## src/rtl/tinyalu_pipe_if.sv

```systemverilog
// Request/response bundle for tinyalu_pipe: operands, opcode and handshake toward the ALU,
// result, error flag and done pulse back to the driver.
interface tinyalu_pipe_if #(
   parameter int unsigned WIDTH = 8
);
   logic [WIDTH-1:0]   A;
   logic [WIDTH-1:0]   B;
   logic [2:0]         op;
   logic               start;
   logic               ready_o;
   logic               done;
   logic [2*WIDTH-1:0] result;
   logic               err_o;

   modport master (output A, B, op, start, input ready_o, done, result, err_o);
   modport slave  (input A, B, op, start, output ready_o, done, result, err_o);
endinterface

```

## src/rtl/tinyalu_pipe.sv

```systemverilog
// Tiny ALU: ADD/AND/XOR (and SUB when TINYALU_SUB_EN is defined) complete in one cycle,
// MUL completes MUL_LAT cycles after acceptance; illegal opcodes return err_o with a zero result.
module tinyalu_pipe #(
   parameter int unsigned WIDTH   = 8,
   parameter int unsigned MUL_LAT = 3
) (
   input  logic           clk_i,
   input  logic           rst_i,
   tinyalu_pipe_if.slave  bus
);
   localparam int unsigned RES_W = 2 * WIDTH;
   localparam int unsigned CNT_W = $clog2(MUL_LAT + 1);

   localparam logic [2:0] OP_NOP = 3'b000;
   localparam logic [2:0] OP_ADD = 3'b001;
   localparam logic [2:0] OP_AND = 3'b010;
   localparam logic [2:0] OP_XOR = 3'b011;
   localparam logic [2:0] OP_MUL = 3'b100;
`ifdef TINYALU_SUB_EN
   localparam logic [2:0] OP_SUB = 3'b101;
`endif

   typedef enum logic {ST_IDLE, ST_MBUSY} state_e;

   state_e             state_q, state_d;
   logic [CNT_W-1:0]   cnt_q, cnt_d;
   logic [WIDTH-1:0]   a_q, a_d;
   logic [WIDTH-1:0]   b_q, b_d;
   logic               done_q, done_d;
   logic [RES_W-1:0]   result_q, result_d;
   logic               err_q, err_d;
   logic               ready_q, ready_d;
   logic               accept;

   assign accept = bus.start && ready_q;

   // Single-cycle ops resolve at acceptance; MUL captures operands and counts down.
   always_comb begin
      state_d  = state_q;
      cnt_d    = cnt_q;
      a_d      = a_q;
      b_d      = b_q;
      done_d   = 1'b0;
      result_d = result_q;
      err_d    = err_q;

      case (state_q)
         ST_IDLE: begin
            if (accept) begin
               case (bus.op)
                  OP_NOP: ;
                  OP_ADD: begin
                     done_d   = 1'b1;
                     err_d    = 1'b0;
                     result_d = RES_W'(bus.A) + RES_W'(bus.B);
                  end
                  OP_AND: begin
                     done_d   = 1'b1;
                     err_d    = 1'b0;
                     result_d = RES_W'(bus.A & bus.B);
                  end
                  OP_XOR: begin
                     done_d   = 1'b1;
                     err_d    = 1'b0;
                     result_d = RES_W'(bus.A ^ bus.B);
                  end
`ifdef TINYALU_SUB_EN
                  OP_SUB: begin
                     done_d   = 1'b1;
                     err_d    = 1'b0;
                     result_d = RES_W'(bus.A) - RES_W'(bus.B);
                  end
`endif
                  OP_MUL: begin
                     state_d = ST_MBUSY;
                     cnt_d   = CNT_W'(MUL_LAT - 1);
                     a_d     = bus.A;
                     b_d     = bus.B;
                  end
                  default: begin
                     done_d   = 1'b1;
                     err_d    = 1'b1;
                     result_d = '0;
                  end
               endcase
            end
         end
         ST_MBUSY: begin
            // Last busy cycle: publish the product so done lands exactly MUL_LAT after accept.
            if (cnt_q == CNT_W'(1)) begin
               state_d  = ST_IDLE;
               cnt_d    = '0;
               done_d   = 1'b1;
               err_d    = 1'b0;
               result_d = RES_W'(a_q) * RES_W'(b_q);
            end else begin
               cnt_d = cnt_q - CNT_W'(1);
            end
         end
         default: state_d = ST_IDLE;
      endcase

      ready_d = (state_d == ST_IDLE);
   end

   always_ff @(posedge clk_i) begin
      if (rst_i) begin
         state_q  <= ST_IDLE;
         cnt_q    <= '0;
         a_q      <= '0;
         b_q      <= '0;
         done_q   <= 1'b0;
         result_q <= '0;
         err_q    <= 1'b0;
         ready_q  <= 1'b1;
      end else begin
         state_q  <= state_d;
         cnt_q    <= cnt_d;
         a_q      <= a_d;
         b_q      <= b_d;
         done_q   <= done_d;
         result_q <= result_d;
         err_q    <= err_d;
         ready_q  <= ready_d;
      end
   end

   assign bus.ready_o = ready_q;
   assign bus.done    = done_q;
   assign bus.result  = result_q;
   assign bus.err_o   = err_q;
endmodule

```

## src/flat_wrapper.sv

```systemverilog
// flat-port wrapper written by rule: the top's interface ports become plain ports
module tinyalu_pipe_flat 
#(
   parameter int unsigned WIDTH   = 8,
   parameter int unsigned MUL_LAT = 3
)
  (clk_i, rst_i, bus_A, bus_B, bus_op, bus_start, bus_ready_o, bus_done, bus_result, bus_err_o);
  tinyalu_pipe_if #(.WIDTH(WIDTH)) bus_i ();
  input  logic clk_i;
  input  logic rst_i;
  input wire logic [$bits(bus_i.A)-1:0] bus_A;
  input wire logic [$bits(bus_i.B)-1:0] bus_B;
  input wire logic [$bits(bus_i.op)-1:0] bus_op;
  input wire logic [$bits(bus_i.start)-1:0] bus_start;
  output wire logic [$bits(bus_i.ready_o)-1:0] bus_ready_o;
  output wire logic [$bits(bus_i.done)-1:0] bus_done;
  output wire logic [$bits(bus_i.result)-1:0] bus_result;
  output wire logic [$bits(bus_i.err_o)-1:0] bus_err_o;
  assign bus_i.A = bus_A;
  assign bus_i.B = bus_B;
  assign bus_i.op = bus_op;
  assign bus_i.start = bus_start;
  assign bus_ready_o = bus_i.ready_o;
  assign bus_done = bus_i.done;
  assign bus_result = bus_i.result;
  assign bus_err_o = bus_i.err_o;
  tinyalu_pipe #(.WIDTH(WIDTH), .MUL_LAT(MUL_LAT)) u_core (.clk_i(clk_i), .rst_i(rst_i), .bus(bus_i));
endmodule
```

## config.mk

```make
export PLATFORM = asap7
export DESIGN_NAME = tinyalu_pipe_flat
export DESIGN_NICKNAME = d
export VERILOG_FILES = /design/src/rtl/tinyalu_pipe_if.sv /design/src/rtl/tinyalu_pipe.sv /design/src/flat_wrapper.sv
export SDC_FILE = /design/constraint.sdc
export NUM_CORES = 1
export LEC_CHECK = 0
export ABC_AREA = 1
export BUFFER_PORTS_ARGS = -buffer_cell BUFx2_ASAP7_75t_R
export CAP_MARGIN = 20
export CORE_UTILIZATION = 28
export CORNER = BC
export DETAILED_ROUTE_END_ITERATION = 8
export GPL_ROUTABILITY_DRIVEN = 0
export GPL_TIMING_DRIVEN = 0
export SLEW_MARGIN = 20
export SYNTH_ARGS = -nofsm -noshare
export SYNTH_HDL_FRONTEND = slang
export SYNTH_SLANG_ARGS = --single-unit
```

## constraint.sdc

```tcl
# times in ps, capacitances in fF
create_clock -name clk_i -period 439 [get_ports clk_i]
set_input_delay 21.95 -clock clk_i [delete_from_list [all_inputs] [get_ports clk_i]]
set_output_delay 21.95 -clock clk_i [all_outputs]
set_load 5 [all_outputs]
```

==> results of run 1 <==
[critical path: cells and delay by family, from the launching register on]
kind,cells,cell delay (ps)
compound gates,3,41
xor+xnor,1,39
fa+ha+maj,4,151
buf+inv,4,69
flops,1,37
simple gates,4,64
[per-stage QoR]
| stage | cell area [µm²] | utilization, % | hold WS (ps) | power [µW] | cells |
|---|---|---|---|---|---|
| after floorplan | 61.5 | - | 33.0 | 204 | 527 |
| after global placement | 67.5 | 31.3 | 36.0 | 220 | 674 |
| after detailed placement | 67.5 | 31.3 | 35.8 | 220 | 674 |
| after CTS | 69.0 | 32.0 | 0.794 | 346 | 685 |
| after global routing | 69.3 | 32.1 | 1.03 | 354 | 688 |
| final | 69.3 | 32.1 | 2.56 | 344 | 688 |
[cells in the final DEF (no fill, tap or decap), drive strengths merged]
master	instances
AOI221	1
BUF	77
AND5	1
AO22	2
AND3	8
AOI211	5
NAND2	45
NAND3	3
XOR2	30
OAI22	7
NOR2	91
DFFHQN	38
OR3	1
OA21	3
MAJ	4
FA	41
AND2	19
OR2	3
OAI21	17
INV	109
XNOR2	8
OA211	18
AO32	8
AO21	20
AO221	1
AOI21	20
[metal layers]
| layer | track usage [%] | share of wire, % | vias to the layer above |
|---|---|---|---|
| M6 | 0 | 0 | 0 |
| M7 | 0 | 0 | - |
| M1 | - | - | 1626 |
| M3 | 9.46 | 46 | 145 |
| M2 | 12.6 | 45 | 2215 |
| M4 | 1.67 | 7.4 | 15 |
| M5 | 0.735 | 1.1 | 0 |
[area by class of cell]
class | instances | area share [%]
multi-input combinational | 356 | 62.0
clock buffer | 8 | 1.87
buffer | 24 | 3.83
timing repair buffer | 45 | 4.76
sequential | 38 | 16.0
tap | 108 | 4.55
inverter | 109 | 7.03
[worst max-delay path by stage]
stage | slack [ps] | cells past startpoint | end | startpoint
final | 25 | 16 | u_core.bus.result[13]$_SDFFE_PP0P_ | u_core.a_q[5]$_SDFFE_PP0P_
after global routing | 1 | 16 | u_core.bus.result[13]$_SDFFE_PP0P_ | u_core.a_q[5]$_SDFFE_PP0P_
after CTS | 21 | 16 | u_core.bus.result[13]$_SDFFE_PP0P_ | u_core.a_q[4]$_SDFFE_PP0P_
after detailed placement | 18 | 17 | u_core.bus.result[14]$_SDFFE_PP0P_ | u_core.a_q[4]$_SDFFE_PP0P_
after global placement | 21 | 16 | u_core.bus.result[13]$_SDFFE_PP0P_ | u_core.a_q[4]$_SDFFE_PP0P_
after floorplan | 39 | 16 | u_core.bus.result[13]$_SDFFE_PP0P_ | u_core.a_q[4]$_SDFFE_PP0P_
[cell families after synthesis]
group | Yosys count
XOR/XNOR | 38
buffers and inverters | 133
AO/OA/AOI/OAI | 102
adder cells (fa/ha/maj) | 45
AND/OR/NAND/NOR | 171
flip-flops | 38
[timing repair]
| item | CTS | global route |
|---|---|---|
| setup buffers | 0 | 1 |
| setup endpoints to repair | 0 | 3 |
| hold buffers | 3 | 2 |
| endpoints found under the hold margin | 5 | 2 |
[power groups by stage]
stage / clock [µW] / combinational [µW] / sequential, µW
6_report: 128 / 76.7 / 139
5_1_grt: 134 / 80.7 / 139
4_1_cts: 130 / 76.9 / 139
3_5_place_dp: 0 / 76.1 / 144
3_3_place_gp: 0 / 76.0 / 144
2_1_floorplan: 0 / 60.1 / 144
[state kept, by name (all words and copies together) (netlist names)]
signal              flops
u_core.bus.result      16
u_core.cnt_q            2
u_core.bus.ready_o      1
u_core.bus.done         1
u_core.b_q              8
u_core.bus.err_o        1
u_core.a_q              8
u_core.state_q          1
==> reports/results.tsv, run 1 <==
metric	value	unit
status	completed	
row count	54	
Final Hold Fails	0	
Post-synth ARST share	0	%
worst slew pin tran	76.1	ps
Routed Antenna Nets	0	
NetSw	96.2	µW
worst r2r dst	u_core.bus.result[13]$_SDFFE_PP0P_	
post_cts resized	0	
crit path cell chain	BUFx2, NOR2x1, FAx1, INVx1, FAx1, INVx1, FAx1, INVx1, FAx1, XNOR2x2, NOR2x1, NAND3x1, AOI21x1, AOI21x1, AND2x2, OAI21x1	
largest net degree at the start of global routing	13	
grt ovf	0	
routed wl M3	503	µm
gr usage total	5.03	%
slack of the worst reg-to-reg path	25	ps
DP Worst Slack	18.3	ps
mean post-synth cell area	0.117	µm²
multi-input logic area	42.9	µm²
Simple-Gate Fraction of Synth Area	25.8	%
PwrDens	4960	nW/µm²
f_max	2.42	GHz
logic gate share of total power	22.3	%
IO Pins	41	
port bufs	39	
Compound-Gate Fraction of Synth Area	19.4	%
Starting Density	28.5	%
first-pass GRT wire length	1880	µm
startpoint types	flip-flop	
leading area contributor after synthesis	DFFHQNx1	
hold path startpoint	bus_B[4]	
sequential fraction of the synthesis area	18.0	%
Netlist cell types	36	
die height	16.8	µm
Via Count	4001	
CTS tree	done	
final worst path period share	94.3	%
Worst Hold Class	in -> reg	
M4 WL	80	µm
post-synthesis adder-cell area fraction	14.5	%
Clock Skews	2.62	ps
yosys warns	1	
RSZ-0062 raised after global routing	no	
CP max FO	9	
DRC	0	
Avg WL per Cell	1.58	µm
Commonest cells post-synth	INVx1, NOR2x1, FAx1, NAND2x1, DFFHQNx1	
clock buffer depth	2	
Yosys top cell area share	18.0	%
syn_nets	590	
depth of the CTS H-tree	2	
crit-path max cell delay	60	ps
Most used DFF post-synth	DFFHQNx1	
Syn Inst Count	527	
Min-Delay Endpoint	u_core.b_q[4]$_SDFFE_PP0P_	
Mapped Area	61.5	µm²
leak pwr	0.0472	µW
crit path DAT	449	ps
die width	16.8	µm
share of layout cells above drive strength 1	29.0	%
min Tclk post-route	414	ps
DRT Pass-1 Iters	4	
CP max-delay cell	FAx1	
Register-to-Register Path Depth	16	
CP required	475	ps
Final #Nets	642	
Layout area overhead	12.6	%
Reg clk slew, reported paths	19	ps
Total Routed Length	1090	µm
crit path kind	reg -> reg	
Flop pwr share	40.5	%
core area	216	µm²
max-slew violations	0	
DP Wirelength	924	µm
TritonCTS Buffers	5	
DR iter-0 viols	99	
Storage cell area	11.1	µm²
vias in the first global route	3897	
top-count cell post-synth	INVx1	
Max Cap Viol	0	
Seq cells post-synth	38	
hold path cells	2	
Clock Latency Late Sink	43	ps
VDD IR-drop max	0.00279	V
post-synthesis xor/xnor area fraction	10.1	%
M2 wire length	490	µm
final setup vio count	0	
most area-consuming cells after synthesis	DFFHQNx1, FAx1, NOR2x1, INVx1, XOR2x2	
clock sink count	38	
Worst setup EP type	flip-flop	
total die area	283	µm²
Sw Ratio	28.0	%
power share of the clock group	37.2	%
post-route setup slack	25.2	ps
setup_tns	0	ps
Critical R2R Launch	u_core.a_q[5]$_SDFFE_PP0P_	
Vias/cell	5.82	
clk root buf	BUFx4	
largest family of logic cells by synthesized area	simple AND/OR/NAND/NOR gates	
n_diodes	0	
P_int	247	µW
most frequent cell on the critical path	FAx1	
Rel. slew slack	76.2	%
fillcell total	1079	
No activity file was read; power rests on OpenSTA's default activity.
==> run 2: changes to the inputs <==
--- a/config.mk
+++ b/config.mk
@@ -10,6 +10,7 @@
 export CAP_MARGIN = 20
 export CORE_UTILIZATION = 28
 export CORNER = BC
+export CTS_CLUSTER_SIZE = 10
 export DETAILED_ROUTE_END_ITERATION = 8
 export GPL_ROUTABILITY_DRIVEN = 0
 export GPL_TIMING_DRIVEN = 0
==> constraint.sdc (replaced) <==
# times in ps, capacitances in fF
create_clock -name clk_i -period 350 [get_ports clk_i]
set_input_delay 17.5 -clock clk_i [delete_from_list [all_inputs] [get_ports clk_i]]
set_output_delay 17.5 -clock clk_i [all_outputs]
set_load 5 [all_outputs]
==> run 2 against run 1 <==
The flow now finishes with violations (negative setup slack). Critical path depth up 1. Via count up 9.5%. Core utilization up 3.8 points. Count of clock-buffer cells in the layout unchanged. Clock skew down 0.063 ps. Largest cell class unchanged. Worst hold slack worse by 0.42 ps. Worst setup slack worse by 62 ps. Cell area up 12%. Wire length up 9.0%. Critical path type unchanged. Cell count up 11%. Flip-flop and latch count unchanged.
==> reports/results.tsv, run 2 (same netlist as run 1, synthesis figures left out) <==
metric	value	unit
CP required	386	ps
failing checks	negative setup slack	
core area	216	µm²
routed wl M3	600	µm
Final Hold Fails	0	
row count	54	
final setup vio count	9	
Clock Skews	2.56	ps
crit path kind	reg -> reg	
TritonCTS Buffers	5	
total die area	283	µm²
most common cell after layout, fill and taps aside	INVx1	
CP max FO	6	
Final #Nets	715	
WHS	2.14	ps
post-route setup slack	-36.9	ps
Total Routed Length	1180	µm
IO Pins	41	
largest net degree at the start of global routing	13	
min Tclk post-route	387	ps
M2 wire length	488	µm
depth of the CTS H-tree	2	
Via Count	4383	
Worst setup EP type	flip-flop	
first-pass GRT wire length	1990	µm
crit path cell chain	BUFx6f, NOR2x2, FAx1, INVx1, FAx1, INVx1, FAx1, INVx1, FAx1, XNOR2x2, AOI21x1, NAND3x1, BUFx3, BUFx3, NAND2x1, AO21x1, AO22x1	
clock buffer depth	2	
Worst Hold Class	in -> reg	
Clock Latency Late Sink	44	ps
Routed Antenna Nets	0	
PwrDens	5800	nW/µm²
status	complete, but fails checks	
DP Wirelength	920	µm
crit-path max cell delay	43	ps
Avg WL per Cell	1.56	µm
max-slew violations	0	
crit path DAT	423	ps
RSZ-0062 raised after global routing	yes	
vias in the first global route	4298	
WP buf/inv	6	
most frequent cells in the layout	INVx1, BUFx2, NOR2x1, BUFx3	
Vias/cell	5.76	
f_max	2.58	GHz
worst slew pin tran	75.3	ps
CP delay by family, top	adder cells	
port bufs	39	
startpoint types	flip-flop	
most frequent cell on the critical path	FAx1	
clk root buf	BUFx4	
Reg clk slew, reported paths	19	ps
M4 WL	58	µm
leak pwr	0.0578	µW
n_diodes	0	
Rel. slew slack	76.5	%
grt ovf	0	
setup_tns	-257	ps
CTS tree	done	
Max Cap Viol	0	
gr usage total	5.42	%
VDD IR-drop max	0.00197	V
DR iter-0 viols	83	
Layout area overhead	25.9	%
clock sink count	38	
Starting Density	28.5	%
DRC	0	
share of layout cells above drive strength 1	40.6	%
CP max-delay cell	FAx1	
DRT Pass-1 Iters	3	
die width	16.8	µm
number of flip-flops under the largest register name	16	
final worst path period share	111	%
die height	16.8	µm
Pwr Total	449	µW
[run 2: cell count changes in the layout (fill, tap and decap cells not counted), sizes merged]
cell  change
BUF      +73
[run 2: final timing paths]
kind | startpoint | end | slack, ps | cells past startpoint
worst max register to register | u_core.a_q[4]$_SDFFE_PP0P_ | u_core.bus.result[11]$_SDFFE_PP0P_ | -37 | 17
worst max-delay path | u_core.a_q[4]$_SDFFE_PP0P_ | u_core.bus.result[11]$_SDFFE_PP0P_ | -37 | 17
worst min-delay path | bus_B[5] | u_core.b_q[5]$_SDFFE_PP0P_ | 2 | 2
worst min register to register | u_core.bus.result[1]$_SDFFE_PP0P_ | u_core.bus.result[1]$_SDFFE_PP0P_ | 36 | 1
[run 2: worst reg2reg max path, stage delays in order, from the launching register on]
cell	delay (ps)
DFFHQNx1	41
BUFx6f	17
NOR2x2	12
FAx1	31
INVx1	15
FAx1	29
INVx1	12
FAx1	43
INVx1	14
FAx1	42
XNOR2x2	35
AOI21x1	16
NAND3x1	12
BUFx3	15
BUFx3	12
NAND2x1	6
AO21x1	11
AO22x1	15
[run 2: through the flow]
step / std cells / instance area (µm²) / util, % / worst slack [ps]
2_1_floorplan: 527 / 62.0 / - / -39.2
3_3_place_gp: 674 / 68.0 / 31.5 / -60.0
3_5_place_dp: 674 / 68.0 / 31.5 / -62.8
4_1_cts: 750 / 75.9 / 35.2 / -38.1
5_1_grt: 761 / 77.5 / 35.9 / -58.2
6_report: 761 / 77.5 / 35.9 / -36.9
[run 2: report_power, final]
group | switching [µW] | leakage [µW] | internal [µW]
logic | 62.4 | 0.0505 | 52.2
clock network | 61.5 | 0.00115 | 98.2
registers | 3.15 | 0.00620 | 171
[run 2: what timing repair did]
action | CTS | global route
resized for setup | 18 | 11
setup buffers | 50 | 12
endpoints found under the setup margin | 9 | 9
hold buffers | 18 | 0
pin swaps | 33 | 36
hold endpoints to repair | 20 | 0
[run 2: final cells by class]
class                   instances  area [µm²]
repair buffers                118        9.70
inverters                     109        4.87
flip-flops and latches         38        11.1
multi-input cells             356        44.4
clock buffers                   8        1.30
fillers                      1059         138
plain buffers                  24        2.93
well taps                     108        3.15
[run 2: metal layers]
metal / global-route usage [%] / part of all wire [%] / vias up
M5: 1.58 / 3.1 / 0
M4: 1.11 / 4.9 / 33
M7: 0 / 0 / -
M1: - / - / 1772
M3: 11.1 / 51 / 149
M6: 0 / 0 / 0
M2: 12.5 / 41 / 2429
